File: src/rtl/spi_arbiter.sv
// rtl/spi_arbiter.sv - round-robin arbiter sharing one SPI engine among several requesters
//
// Ports:
//   clk, reset          system clock (also clocks the engine), async active-high reset
//   req                 per-requester request level, held until ack
//   req_data            per-requester outgoing word, slice i = [32*i+31:32*i]
//   req_write_bits      per-requester write bit count, slice i = [6*i+5:6*i]
//   req_read_bits       per-requester read bit count, slice i = [6*i+5:6*i]
//   ack                 one-cycle completion pulse to the served requester
//   rd_data             read data of the last completed transaction
//   err                 pulses with ack when the transaction was rejected or timed out
//   grant_idx           index of the current or last winner
//   spi_data_out        engine data_out (stable from grant to next grant)
//   spi_write_bits      engine write_bits
//   spi_read_bits       engine read_bits
//   spi_request_action  engine request_action, one-cycle start strobe
//   spi_busy            engine busy
//   spi_data_in         engine data_in, valid in the cycle busy falls
module spi_arbiter #(
    parameter int NUM_REQ       = 4,
    parameter int GRANT_W       = 3,
    parameter int START_TIMEOUT = 4
) (
    input  logic                  clk,
    input  logic                  reset,
    input  logic [NUM_REQ-1:0]    req,
    input  logic [32*NUM_REQ-1:0] req_data,
    input  logic [6*NUM_REQ-1:0]  req_write_bits,
    input  logic [6*NUM_REQ-1:0]  req_read_bits,
    output logic [NUM_REQ-1:0]    ack,
    output logic [31:0]           rd_data,
    output logic                  err,
    output logic [GRANT_W-1:0]    grant_idx,
    output logic [31:0]           spi_data_out,
    output logic [5:0]            spi_write_bits,
    output logic [5:0]            spi_read_bits,
    output logic                  spi_request_action,
    input  logic                  spi_busy,
    input  logic [31:0]           spi_data_in
);
    // Requester tables are padded to a power of two so a GRANT_W-bit index
    // addresses them exactly; padding slots never request.
    localparam int SLOTS = 1 << GRANT_W;
    localparam int TW    = $clog2(START_TIMEOUT + 1);

    typedef enum logic [2:0] {
        IDLE,
        ISSUE,
        WAIT_START,
        WAIT_DONE,
        DONE
    } state_t;

    state_t state, state_next;

    logic [SLOTS-1:0] req_pad;
    logic [31:0]      data_arr  [SLOTS];
    logic [5:0]       wbits_arr [SLOTS];
    logic [5:0]       rbits_arr [SLOTS];

    for (genvar i = 0; i < SLOTS; i++) begin : g_unpack
        if (i < NUM_REQ) begin : g_real
            assign req_pad[i]   = req[i];
            assign data_arr[i]  = req_data[32*i +: 32];
            assign wbits_arr[i] = req_write_bits[6*i +: 6];
            assign rbits_arr[i] = req_read_bits[6*i +: 6];
        end else begin : g_pad
            assign req_pad[i]   = 1'b0;
            assign data_arr[i]  = 32'h0;
            assign wbits_arr[i] = 6'h0;
            assign rbits_arr[i] = 6'h0;
        end
    end

    logic [GRANT_W-1:0] ptr;
    logic               reject;
    logic [TW-1:0]      tmo_cnt;

    logic [GRANT_W-1:0] cand_idx;
    logic [GRANT_W-1:0] win_idx;
    logic               win_found;

    logic               do_grant;
    logic               do_capture;
    logic               set_reject;

    // Round-robin search starting just above the last winner, wrapping at NUM_REQ.
    always_comb begin
        win_found = 1'b0;
        win_idx   = '0;
        cand_idx  = '0;
        for (int k = 1; k <= NUM_REQ; k++) begin
            cand_idx = GRANT_W'((int'(ptr) + k) % NUM_REQ);
            if (!win_found && req_pad[cand_idx]) begin
                win_found = 1'b1;
                win_idx   = cand_idx;
            end
        end
    end

    always_comb begin
        state_next         = state;
        do_grant           = 1'b0;
        do_capture         = 1'b0;
        set_reject         = 1'b0;
        spi_request_action = 1'b0;
        ack                = '0;
        err                = 1'b0;
        case (state)
            IDLE: begin
                // A busy engine here means someone else started it; wait it out.
                if (win_found && !spi_busy) begin
                    do_grant   = 1'b1;
                    state_next = ISSUE;
                end
            end
            ISSUE: begin
                // Rejected grants pass through here with the strobe suppressed,
                // so every grant spends one cycle before its outcome is decided.
                if (reject) begin
                    state_next = DONE;
                end else begin
                    spi_request_action = 1'b1;
                    state_next         = WAIT_START;
                end
            end
            WAIT_START: begin
                if (spi_busy) begin
                    state_next = WAIT_DONE;
                end else if (tmo_cnt == '0) begin
                    set_reject = 1'b1;
                    state_next = DONE;
                end
            end
            WAIT_DONE: begin
                if (!spi_busy) begin
                    do_capture = 1'b1;
                    state_next = DONE;
                end
            end
            DONE: begin
                ack        = NUM_REQ'(1) << grant_idx;
                err        = reject;
                state_next = IDLE;
            end
            default: state_next = IDLE;
        endcase
    end

    always_ff @(posedge clk or posedge reset) begin
        if (reset) begin
            state          <= IDLE;
            ptr            <= GRANT_W'(NUM_REQ - 1);
            grant_idx      <= '0;
            spi_data_out   <= '0;
            spi_write_bits <= '0;
            spi_read_bits  <= '0;
            rd_data        <= '0;
            reject         <= 1'b0;
            tmo_cnt        <= '0;
        end else begin
            state <= state_next;

            if (do_grant) begin
                grant_idx      <= win_idx;
                ptr            <= win_idx;
                spi_data_out   <= data_arr[win_idx];
                spi_write_bits <= wbits_arr[win_idx];
                spi_read_bits  <= rbits_arr[win_idx];
                reject         <= (wbits_arr[win_idx] > 6'd32) || (rbits_arr[win_idx] > 6'd32);
            end else if (set_reject) begin
                reject <= 1'b1;
            end else if (state == DONE) begin
                reject <= 1'b0;
            end

            if (state == ISSUE) begin
                tmo_cnt <= TW'(START_TIMEOUT);
            end else if (state == WAIT_START && !spi_busy && tmo_cnt != '0) begin
                tmo_cnt <= tmo_cnt - TW'(1);
            end

            if (do_capture) begin
                rd_data <= spi_data_in;
            end
        end
    end

endmodule

File: config.mk
export PLATFORM = ihp-sg13g2
export DESIGN_NAME = spi_arbiter
export DESIGN_NICKNAME = d
export VERILOG_FILES = /design/src/rtl/spi_arbiter.sv
export SDC_FILE = /design/constraint.sdc
export NUM_CORES = 1
export LEC_CHECK = 0
export BUFFER_PORTS_ARGS = -buffer_cell sg13g2_buf_2
export CAP_MARGIN = 5
export CORE_AREA = 35 35 166 169
export DETAILED_ROUTE_END_ITERATION = 8
export DIE_AREA = 0 0 201 204
export GPL_TIMING_DRIVEN = 1
export MAX_ROUTING_LAYER = Metal4
export PLACE_DENSITY_LB_ADDON = 0.08
export RECOVER_POWER = 100
export SYNTH_ARGS = -nofsm -noshare
export SYNTH_HDL_FRONTEND = slang
export SYNTH_SLANG_ARGS = --single-unit
File: constraint.sdc
create_clock -name clk -period 4.6 [get_ports clk]
set_clock_uncertainty 0.05 [all_clocks]
set_input_delay 0.92 -clock clk [delete_from_list [all_inputs] [get_ports clk]]
set_output_delay 0.92 -clock clk [all_outputs]
set_load 0.02 [all_outputs]
==> summary.txt, run 1 <==
Drt
  • Detail Route Antenna Nets: 0
  • Vias post-DR: about 3700
  • First-pass DRT Iterations: 4
  • Drt initial violations: approximately 170
  • Drt via density: slightly below 6
  • DRC Markers: 0
  • Routed WL: ~27000 um
  • WL per Instance: 42.2 um

Timing
  • Fin crit share: 60.6%
  • Tmin final: roughly 2.8 ns
  • Maximum clock rate: between 0.3 and 0.4 GHz
  • Setup_tns: 0 ns
  • Fin. max-slew vios: 0
  • Final setup viols: 0
  • Final hold vios: 0
  • Max-fanout violation count: 1
  • RSZ-0062 raised after global routing: no
  • Worst Tran Pin Value: between 0.8 and 0.9 ns
  • Max-slew headroom: about two thirds

CTS
  • Resized Gates After CTS: 0
  • Reg clk slew, reported paths: about 0.03 ns
  • Sink Count: between 80 and 90
  • # H-tree levels: 4
  • Root Driver: buf_4
  • CTS tree: done
  • CTS Buf Count: 17
  • Clock latency on the worst-skew pair: approximately 0.33 ns
  • Longest Clk Path Bufs: 2
  • Post-CTS Setup Inserts: 0
  • Hold_buf cts: 0

Pwr
  • Power Dens Cells: ~320 nW/um^2
  • Gate power share: around 40%
  • Seq pwr share: a little under half
  • Pint: 2.56 mW
  • Lkg Pwr: between 400 and 500 nW
  • P_sw: between 0.9 and 1 mW
  • Switching share of power: around 28%
  • Clock Power Share: 13.0%
  • Max VDD drop: about 0.0035 V

Global route
  • First-pass GRT wire length: about 37000 um
  • Metal4 GRT Util: 0%
  • GR peak layer: Metal2
  • Initial antenna violation count: 0
  • Global Route Usage Sum: between 10% and 20%
  • Largest net degree at the start of global routing: 17
  • Grt ovf: 0
  • Metal2 Use GR: around a fifth
  • GR Util Metal3: between 10% and 20%
  • Vias in the first global route: roughly 4300

Setup path
  • Critical path cell sequence: buf_1 -> nor2b_1 -> o21ai_1 -> nand3_1 -> buf_1 -> buf_1 -> buf_1 -> mux4_1 -> mux2_1
  • Reg2reg setup slack: roughly 2.3 ns
  • CP Buf/Inv Count: 4
  • Startpoint Class: input pin
  • CP Depth: 9
  • Critical Path End Type: flop
  • Maximum fanout along the worst path: 8
  • Top delay family on crit path: buffers and inverters
  • Crit-path most repeated cell: buf_1
  • Worst setup path class: in -> reg
  • Highest-delay cell along the critical path: buf_1
  • Crit path arrival time: about 3.0 ns
  • CP required: between 4 and 5 ns
  • CP peak stage delay: roughly 0.40 ns
  • R2r worst-path depth: 8

Logic synthesis
  • Sequential share of the synthesized area: between 50 and 60%
  • Avg Cell Area, Syn: 26.9 um^2
  • Top cells by count, synth: dfrbpq_1 (87), mux2_1 (78), mux4_1 (44), nor2_1 (15)
  • Ranking of synthesized cells by area: dfrbpq_1 (52%), mux4_1 (20%), mux2_1 (17%)
  • Yosys reg bits: 87
  • Synthesized area: ~8000 um^2
  • Yosys top cell area share: between 50% and 60%
  • Number of library cell types mapped by synthesis: 23
  • Syn nets: 521
  • Mapped Cells: just over 300
  • Synth warn: 1
  • Dominant synthesized flop cell: dfrbpq_1
  • Most common cell in the netlist: dfrbpq_1
  • Post-synth top area cell: dfrbpq_1

Floorplan
  • Die area: 41000 um^2
  • Die Span Y: between 200 and 250 um
  • Core footprint: around 17000 um^2
  • Die width: 201 um
  • Ports: 300
  • Tapcell Cnt: 0
  • Initial core utilization: 49.1%
  • Row count: 34

Finish
  • Share of cells above drive strength 1: around 36%
  • P&R area growth vs syn: 36.5%
  • Ant diodes: 0
  • Non-filler instance count after layout: between 600 and 700
  • Final Net Count: between 800 and 900

Run status
  • Outcome: complete, but fails checks
  • Failing checks: max-fanout violations

Placed design
  • GPL Wtd Cong: ~0.81
  • Placed cells: about 600
  • DPL Wire Length: 24200 um
  • Port-buffer cells: 298

Flow run
  • Max-cap viol count: 0

Min path
  • Hold Path Class: reg -> reg
  • Hold depth: 1
## state kept, by name, summed over array words and instances, names as in the netlist
| name | count |
|---|---|
| grant_idx | 2 |
| ptr | 2 |
| rd_data | 32 |
| reject | 1 |
| spi_data_out | 32 |
| spi_read_bits | 6 |
| spi_write_bits | 6 |
| state | 3 |
| tmo_cnt | 3 |
## cell type report
type                            count  area [um^2]
Inverter                            6         32.7
Tie cell                            1         7.26
Clock inverter                      9         49.0
Timing Repair Buffer              335         2810
Sequential cell                    87         4260
Fill cell                         820         5530
Clock buffer                       17          392
Multi-Input combinational cell    189         3690
## layer usage
layer,routed length (um),vias up
Metal5,0,-
Metal3,13700,53
Metal4,391,0
Metal1,-,1946
Metal2,13100,1735
## cells by family (layout without fill, tap and decap cells)
group / count (synthesis) / in the layout / synth area share (%)
AO/OA/AOI/OAI: 21 / 21 / 2.46
buffers and inverters: 29 / 367 / 3.41
flip-flops: 87 / 87 / 51.7
multiplexers: 122 / 122 / 37.5
other: 1 / 1 / 0.0880
AND/OR/NAND/NOR: 46 / 46 / 4.82
## metrics by stage
step | worst slack [ns] | hold WS, ns | utilization [%] | total power [mW] | cell area, um^2
after floorplan | 1.92 | 0.221 | - | 2.69 | 8240
after global placement | 1.71 | 0.242 | 65.4 | 3.17 | 11000
after detailed placement | 1.61 | 0.259 | 65.4 | 3.20 | 11000
after CTS | 1.96 | 0.269 | 68.0 | 3.67 | 11400
after global routing | 1.73 | 0.273 | 67.0 | 3.72 | 11200
final | 1.81 | 0.265 | 67.0 | 3.55 | 11200
## path summary, 6_finish.rpt
path / from / to
worst max-delay path: req[3] / spi_data_out[21]$_DFFE_PP0P_
worst min-delay path: spi_data_out[29]$_DFFE_PP0P_ / spi_data_out[29]$_DFFE_PP0P_
worst max register to register: ptr[0]$_DFFE_PP1P_ / spi_data_out[21]$_DFFE_PP0P_
worst min register to register: spi_data_out[29]$_DFFE_PP0P_ / spi_data_out[29]$_DFFE_PP0P_
max in group asynchronous: reset / spi_data_out[22]$_DFFE_PP0P_
min in group asynchronous: reset / rd_data[7]$_DFFE_PP0P_
## worst register-to-register path, stage by stage (launching register included)
cell,delay [ns]
dfrbpq_1,0.20
and2_1,0.12
o21ai_1,0.08
nand3_1,0.20
buf_1,0.35
buf_1,0.33
buf_1,0.40
mux4_1,0.34
mux2_1,0.12
## power groups by stage
stage                     Sequential (mW)  Clock [mW]  Combinational [mW]
after CTS                            1.67       0.469                1.52
final                                1.66       0.461                1.43
after global routing                 1.69       0.500                1.53
after detailed placement             1.68           0                1.52
after global placement               1.67           0                1.50
after floorplan                      1.84           0               0.845
## layout by cell type, fill, tap and decap left out
cell | Yosys | routed
a21o_1 | 2 | 2
a21oi_1 | 5 | 5
a22oi_1 | 3 | 3
and2_1 | 1 | 1
buf_1 | 6 | 124
buf_2 | 11 | 211
buf_4 | 4 | 1
buf_8 | 2 | 16
dfrbpq_1 | 87 | 87
inv_1 | 6 | 15
mux2_1 | 78 | 78
mux4_1 | 44 | 44
nand2_1 | 6 | 6
nand2b_1 | 7 | 7
nand3_1 | 3 | 3
nand3b_1 | 1 | 1
nor2_1 | 15 | 15
nor2b_1 | 3 | 3
nor3_1 | 8 | 8
nor4_1 | 1 | 1
nor4_2 | 1 | 1
o21ai_1 | 11 | 11
tielo | 1 | 1
Power figures use the tool's default switching activity.
==> run 2, diff against run 1 <==
CORE_AREA = 35 35 178 181   (was 35 35 166 169)
DIE_AREA = 0 0 213 216   (was 0 0 201 204)
clock period = 2.4 ns   (was 4.6 ns; I/O delays follow)
==> run 2 against run 1 <==
Compared with the run above:
- the flow still finishes with violations (max-fanout violations)
- global-route usage is 1.1 points lower
- cell count up 1.2%
- via count rose by 1.6%
==> summary.txt, run 2 (synthesized netlist as in run 1, its figures left out) <==
Finish
  • Final Net Count: 860 (+0.94%)
  • Ant diodes: 0 (unchanged)
  • Reg area: 4260 um^2 (unchanged)
  • Area of the multi-input gates: 3680 um^2 (-0.29%)
  • P&R area growth vs syn: 41.7%
  • Fill cells: 1037 (+26%)
  • Commonest non-fill, non-tap cells in the layout: buf_2 (216), buf_1 (126), dfrbpq_1 (87), mux2_1 (78), mux4_1 (44)
  • Commonest non-fill, non-tap cell in the layout: buf_2
  • Share of cells above drive strength 1: 35.9% (+0.33 points)
  • Biggest regs: rd_data: 32 flops, spi_data_out: 32 flops

Setup path
  • CP required: 2.52 ns (-2.24 ns)
  • Crit path arrival time: 2.02 ns (-0.93 ns)
  • Critical Path End Type: flop
  • Startpoint Class: input pin
  • Maximum fanout along the worst path: 8 (unchanged)
  • Worst setup path class: in -> reg

Timing
  • Final worst setup slack: 0.508 ns (-1.30 ns)
  • Worst Tran Pin Value: 0.535 ns (-0.322 ns)
  • Fin crit share: between 70% and 80%
  • Fin. max-slew vios: 0 (unchanged)
  • Max-fanout violation count: 1 (unchanged)
  • Final hold vios: 0 (unchanged)
  • Tmin final: around 1.9 ns
  • Final setup viols: 0 (unchanged)
  • Max-slew headroom: 78.7% (+13 points)
  • Setup_tns: 0 ns (unchanged)
  • Maximum clock rate: 0.529 GHz
  • RSZ-0062 raised after global routing: no

Placed design
  • DPL Wire Length: 24500 um (+1.1%)
  • Placement Setup Slack: 0.351 ns (-1.26 ns)
  • GPL Wtd Cong: 0.789 (-3.2%)
  • Port-buffer cells: 298 (unchanged)

Drt
  • DRC Markers: 0 (unchanged)
  • DR WL Metal3: 14500 um (+5.9%)
  • First-pass DRT Iterations: 4 (unchanged)
  • WL per Instance: 42.5 um (+0.64%)
  • Vias post-DR: 3793 (+1.6%)
  • Drt initial violations: 165 (-3.5%)
  • Metal4 wire len: 235 um (-40%)
  • Routed WL: 27700 um (+1.9%)
  • Drt via density: 5.82 (+0.33%)
  • DRT Metal2 WL: 12900 um (-1.0%)
  • Detail Route Antenna Nets: 0 (unchanged)

Global route
  • Initial antenna violation count: 0 (unchanged)
  • First-pass GRT wire length: 37800 um (+3.3%)
  • Vias in the first global route: 4368 (+2.6%)
  • Grt ovf: 0 (unchanged)
  • Global Route Usage Sum: 10.6% (-1.1 points)
  • Largest net degree at the start of global routing: 17 (unchanged)

CTS
  • Clock latency on the worst-skew pair: 0.29 ns (-0.04 ns)
  • Hold_buf cts: 0 (unchanged)
  • Sink Count: 87 (unchanged)
  • Reg clk slew, reported paths: 0.03 ns (about the same)
  • Root Driver: buf_8
  • Resized Gates After CTS: 0 (unchanged)
  • Longest Clk Path Bufs: 2 (unchanged)
  • # H-tree levels: 4 (unchanged)
  • Post-CTS Setup Inserts: 0 (unchanged)
  • CTS Buf Count: 17 (unchanged)
  • CTS tree: done

Floorplan
  • Die area: 46000 um^2 (+12%)
  • Core footprint: 19900 um^2 (+19%)
  • Row count: 37 (+8.8%)
  • Die Span Y: 216 um (+5.9%)
  • Initial core utilization: 41.3% (-7.8 points)
  • Ports: 300 (unchanged)
  • Tapcell Cnt: 0 (unchanged)
  • Die width: 213 um (+6.0%)

Flow run
  • Max-cap viol count: 0 (unchanged)

Pwr
  • Power Dens Cells: 636 nW/um^2 (+100%)
  • Max VDD drop: 0.00621 V (+76%)
  • Lkg Pwr: 607 nW (+42%)

Run status
  • Outcome: complete, but fails checks
  • Failing checks: max-fanout violations

Min path
  • Hold Path Class: reg -> reg
run 2: cell count changes in the layout (fill, tap and decap cells not counted), sizes merged:
cell	before	now
buf	352	360
run 2: worst paths after layout:
| kind | cells past startpoint | end | slack [ns] | from |
|---|---|---|---|---|
| setup / recovery | 8 | spi_data_out[9]$_DFFE_PP0P_ | 0.51 | req[3] |
| hold / removal | 1 | state[2]$_DFFE_PP0P_ | 0.25 | state[2]$_DFFE_PP0P_ |
| setup reg to reg | 7 | spi_data_out[9]$_DFFE_PP0P_ | 0.60 | ptr[0]$_DFFE_PP1P_ |
| hold reg to reg | 1 | state[2]$_DFFE_PP0P_ | 0.25 | state[2]$_DFFE_PP0P_ |
| max in group asynchronous | 5 | spi_data_out[10]$_DFFE_PP0P_ | 1.23 | reset |
| min in group asynchronous | 2 | spi_data_out[1]$_DFFE_PP0P_ | 0.44 | reset |
run 2: routing by layer:
metal	track usage, %	vias to the layer above	part of all wire (%)
Metal1	-	1960	-
Metal5	-	-	0
Metal2	16.3	1797	47
Metal4	0	0	0.85
Metal3	14.6	36	52
run 2: cell type report:
| class | instances | share of cell area, % |
|---|---|---|
| clock buffer | 17 | 6.42 |
| clock inverter | 9 | 0.419 |
| inverter | 6 | 0.280 |
| multi-input combinational | 189 | 31.5 |
| sequential | 87 | 36.5 |
| tie | 1 | 0.0621 |
| timing repair buffer | 343 | 24.8 |
run 2: worst max-delay path, cell delays in order:
cell	delay [ns]
buf_1	0.09
nor2b_1	0.13
o21ai_1	0.07
nand3_1	0.13
buf_1	0.29
buf_1	0.39
mux4_1	0.32
mux2_1	0.11
run 2: report_power, final:
group / internal [mW] / switching (mW)
clock network: 1.01 / 0.460
registers: 2.95 / 0.238
logic: 1.46 / 1.31
run 2: per-stage QoR:
step	utilization [%]	cell area [um^2]	hold WS [ns]	total power [mW]	std cells
3_3_place_gp	55.5	11100	0.240	6.14	626
6_report	58.6	11700	0.246	7.43	652
5_1_grt	58.6	11700	0.268	7.76	652
3_5_place_dp	55.5	11100	0.237	6.17	626
2_1_floorplan	-	8240	0.221	5.15	306
4_1_cts	59.5	11900	0.247	7.65	652
==> run 3, diff against run 2 <==
ABC_AREA = 1   (was unset)
CORE_AREA = 35 35 184 187   (was 35 35 178 181)
DIE_AREA = 0 0 219 222   (was 0 0 213 216)
clock period = 1.6 ns   (was 2.4 ns; I/O delays follow)
==> run 3 against run 2 <==
Compared with the run above:
- the run ends with max-fanout violations, negative setup slack unresolved
- die area rose by 5.7%
- hold slack got worse by 0.083 ns
- clock-buffer cell count did not move
- cell count rose by 52%
- sequential share of layout area fell by 5.6 points
- critical path depth rose by 9
- final area rose by 18%
- synthesized cell count rose by 93%
- core utilization rose by 4.3 points
- non-clock buffer count rose by 74
- global-route usage rose by 1.2 points
- wire length rose by 18%
==> summary.txt, run 3 <==
Run status
  • Outcome: complete, but fails checks
  • Failing checks: max-fanout violations, negative setup slack

Timing
  • RSZ-0062 raised after global routing: yes
  • Final hold vios: 0 (unchanged)
  • Max-fanout violation count: 1 (unchanged)
  • Fin. max-slew vios: 0 (unchanged)
  • Final worst setup slack: -0.00522 ns (-0.513 ns)
  • Maximum clock rate: about 0.62 GHz
  • Tmin final: around 1.6 ns
  • Fin crit share: 100%
  • Final setup viols: 1 (+1)
  • Max-slew headroom: 88.0% (+9.3 points)
  • Worst Tran Pin Value: 0.301 ns (-0.234 ns)

Logic synthesis
  • Synthesized area: 9320 um^2 (+13%)
  • Sequential share of the synthesized area: 45.8% (-5.9 points)
  • Mapped Cells: 591 (+93%)
  • Dominant synthesized flop cell: dfrbpq_1
  • Avg Cell Area, Syn: 15.8 um^2 (-41%)
  • Ranking of synthesized cells by area: dfrbpq_1 (46%), mux2_1 (9.2%), nand2_1 (6.8%)
  • Yosys reg bits: 87 (unchanged)
  • Yosys top cell area share: 45.8% (-5.9 points)
  • Synth warn: 1 (unchanged)
  • Post-synth top area cell: dfrbpq_1
  • Syn nets: 806 (+55%)
  • Top cells by count, synth: dfrbpq_1 (87), nand2_1 (87), o21ai_1 (66), mux2_1 (47), nand3_1 (44)
  • Number of library cell types mapped by synthesis: 29 (+26%)

Floorplan
  • Core footprint: 21900 um^2 (+10%)
  • Row count: 39 (+5.4%)
  • Die Span Y: 222 um (+2.8%)
  • Tapcell Cnt: 0 (unchanged)
  • Ports: 300 (unchanged)
  • Initial core utilization: 42.5% (+1.1 points)
  • Die width: 219 um (+2.8%)
  • Die area: 48600 um^2 (+5.7%)

CTS
  • CTS Buf Count: 17 (unchanged)
  • Reg clk slew, reported paths: 0.03 ns (about the same)
  • CTS tree: done
  • Root Driver: buf_8
  • Sink Count: 87 (unchanged)
  • Hold_buf cts: 0 (unchanged)
  • Clock latency on the worst-skew pair: 0.30 ns (about the same)
  • Longest Clk Path Bufs: 2 (unchanged)
  • # H-tree levels: 4 (unchanged)

Drt
  • Vias post-DR: 5492 (+45%)
  • First-pass DRT Iterations: 4 (unchanged)
  • WL per Instance: 32.9 um (-23%)
  • Drt via density: 5.54 (-4.8%)
  • Metal4 wire len: 814 um (+250%)
  • Drt initial violations: 344 (+110%)
  • Detail Route Antenna Nets: 0 (unchanged)
  • DRT Metal2 WL: 18100 um (+40%)
  • DR WL Metal3: 13700 um (-5.5%)
  • Routed WL: 32600 um (+18%)
  • DRC Markers: 0 (unchanged)

Setup path
  • CP required: 1.72 ns (-0.80 ns)
  • R2r startpoint: ptr[0]$_DFFE_PP1P_
  • Worst setup path class: reg -> reg
  • Maximum fanout along the worst path: 8 (unchanged)
  • Crit path arrival time: 1.73 ns (-0.29 ns)
  • Startpoint Class: flop
  • CP startpoint: ptr[0]$_DFFE_PP1P_
  • Critical Path End Type: flop

Finish
  • Fill cells: 1197 (+15%)
  • Final Net Count: 1200 (+40%)
  • Non-filler instance count after layout: 992 (+52%)
  • Commonest non-fill, non-tap cell in the layout: buf_2
  • Ant diodes: 0 (unchanged)
  • Share of cells above drive strength 1: 36.6% (+0.70 points)
  • P&R area growth vs syn: 48.0%
  • Commonest non-fill, non-tap cells in the layout: buf_2 (241), buf_1 (131), dfrbpq_1 (86), nand2_1 (66), o21ai_1 (66)
  • Biggest regs: rd_data: 32 flops, spi_data_out: 32 flops

Global route
  • Global Route Usage Sum: 11.8% (+1.2 points)
  • Largest net degree at the start of global routing: 17 (unchanged)
  • Grt ovf: 0 (unchanged)
  • Initial antenna violation count: 0 (unchanged)
  • First-pass GRT wire length: 44600 um (+18%)
  • Vias in the first global route: 5583 (+28%)

Placed design
  • Placed cells: 955 (+53%)
  • Port-buffer cells: 298 (unchanged)
  • GPL Wtd Cong: 0.768 (-2.7%)
  • DPL Wire Length: 28400 um (+16%)

Min path
  • Hold Path Class: in -> reg
  • Hold path start: spi_data_in[3]

Flow run
  • Max-cap viol count: 0 (unchanged)
run 3: changes by cell type after synthesis, moves of 25 or more:
| cell | before | now |
|---|---|---|
| nand3_1 | 3 | 44 |
| inv_1 | 6 | 31 |
| o21ai_1 | 11 | 66 |
| nand2b_1 | 7 | 33 |
| nand2_1 | 6 | 87 |
| a22oi_1 | 3 | 38 |
| nor2_1 | 15 | 40 |
| mux2_1 | 78 | 47 |
| mux4_1 | 44 | 0 |
run 3: logic make-up (layout without fill, tap and decap cells):
group / count (synthesis) / after routing / synth area share [%]
and+or+nand+nor: 245 / 245 / 22.0
muxes: 47 / 47 / 9.16
AOI/OAI and AO/OA: 133 / 133 / 13.8
DFF: 87 / 87 / 45.8
xor gates and xnor gates: 3 / 3 / 0.468
other: 1 / 1 / 0.0779
buffers and inverters: 75 / 476 / 8.75
run 3: timing repair:
action,in CTS,in global routing
pin swaps,4,31
resized for setup,15,63
setup buffers,5,10
setup endpoints to repair,21,52
hold endpoints to repair,0,0
run 3: layout make-up:
cell class | instances | area, um^2 | share of cell area [%]
inverters | 33 | 212 | 1.54
repair buffers | 417 | 4150 | 30.1
flip-flops and latches | 87 | 4260 | 30.9
clock inverters | 9 | 49.0 | 0.355
tie cells | 1 | 7.26 | 0.0527
multi-input cells | 428 | 4350 | 31.6
clock buffers | 17 | 749 | 5.44
run 3: worst max-delay path: stages, from the launching register on:
cell	delay [ns]
dfrbpq_2	0.20
buf_8	0.09
inv_8	0.03
nand2b_1	0.04
nand2_1	0.06
nand2_2	0.05
nand3_1	0.15
nand3_1	0.08
nand2_2	0.09
buf_8	0.10
buf_8	0.08
nand2_1	0.03
nand3_1	0.11
nand2_2	0.06
nor2b_2	0.11
nand2_2	0.04
nand2_1	0.03
nand3_1	0.06
run 3: final timing paths:
path / end / slack, ns / cells after the start
setup reg to reg: reject$_DFFE_PP0P_ / -0.005 / 17
min in group asynchronous: spi_read_bits[2]$_DFFE_PP0P_ / 0.26 / 2
hold reg to reg: spi_data_out[13]$_DFFE_PP0P_ / 0.26 / 1
setup / recovery: reject$_DFFE_PP0P_ / -0.005 / 17
max in group asynchronous: spi_data_out[2]$_DFFE_PP0P_ / 0.69 / 4
hold / removal: rd_data[3]$_DFFE_PP0P_ / 0.16 / 2
run 3: stage by stage:
| stage | utilization, % | setup slack, ns | cell area (um^2) | hold WS [ns] | setup TNS (ns) |
|---|---|---|---|---|---|
| floorplan | - | 0.0386 | 9320 | 0.238 | 0 |
| global placement | 57.3 | -0.109 | 12600 | 0.247 | -1.85 |
| detailed placement | 57.3 | -0.161 | 12600 | 0.255 | -3.81 |
| CTS | 61.3 | 0.000179 | 13400 | 0.132 | 0 |
| global route | 62.8 | -0.125 | 13800 | 0.114 | -2.31 |
| finish | 62.8 | -0.00522 | 13800 | 0.163 | -0.00522 |
run 3: metal layers:
metal	share of wire [%]	global-route usage, %
Metal4	2.5	0
Metal3	42	13.0
Metal2	55	21.9
Metal5	0	-
Power of run 3 is not shown: default switching activity piles up to over one toggle a cycle in this logic, so the estimate is an artifact.
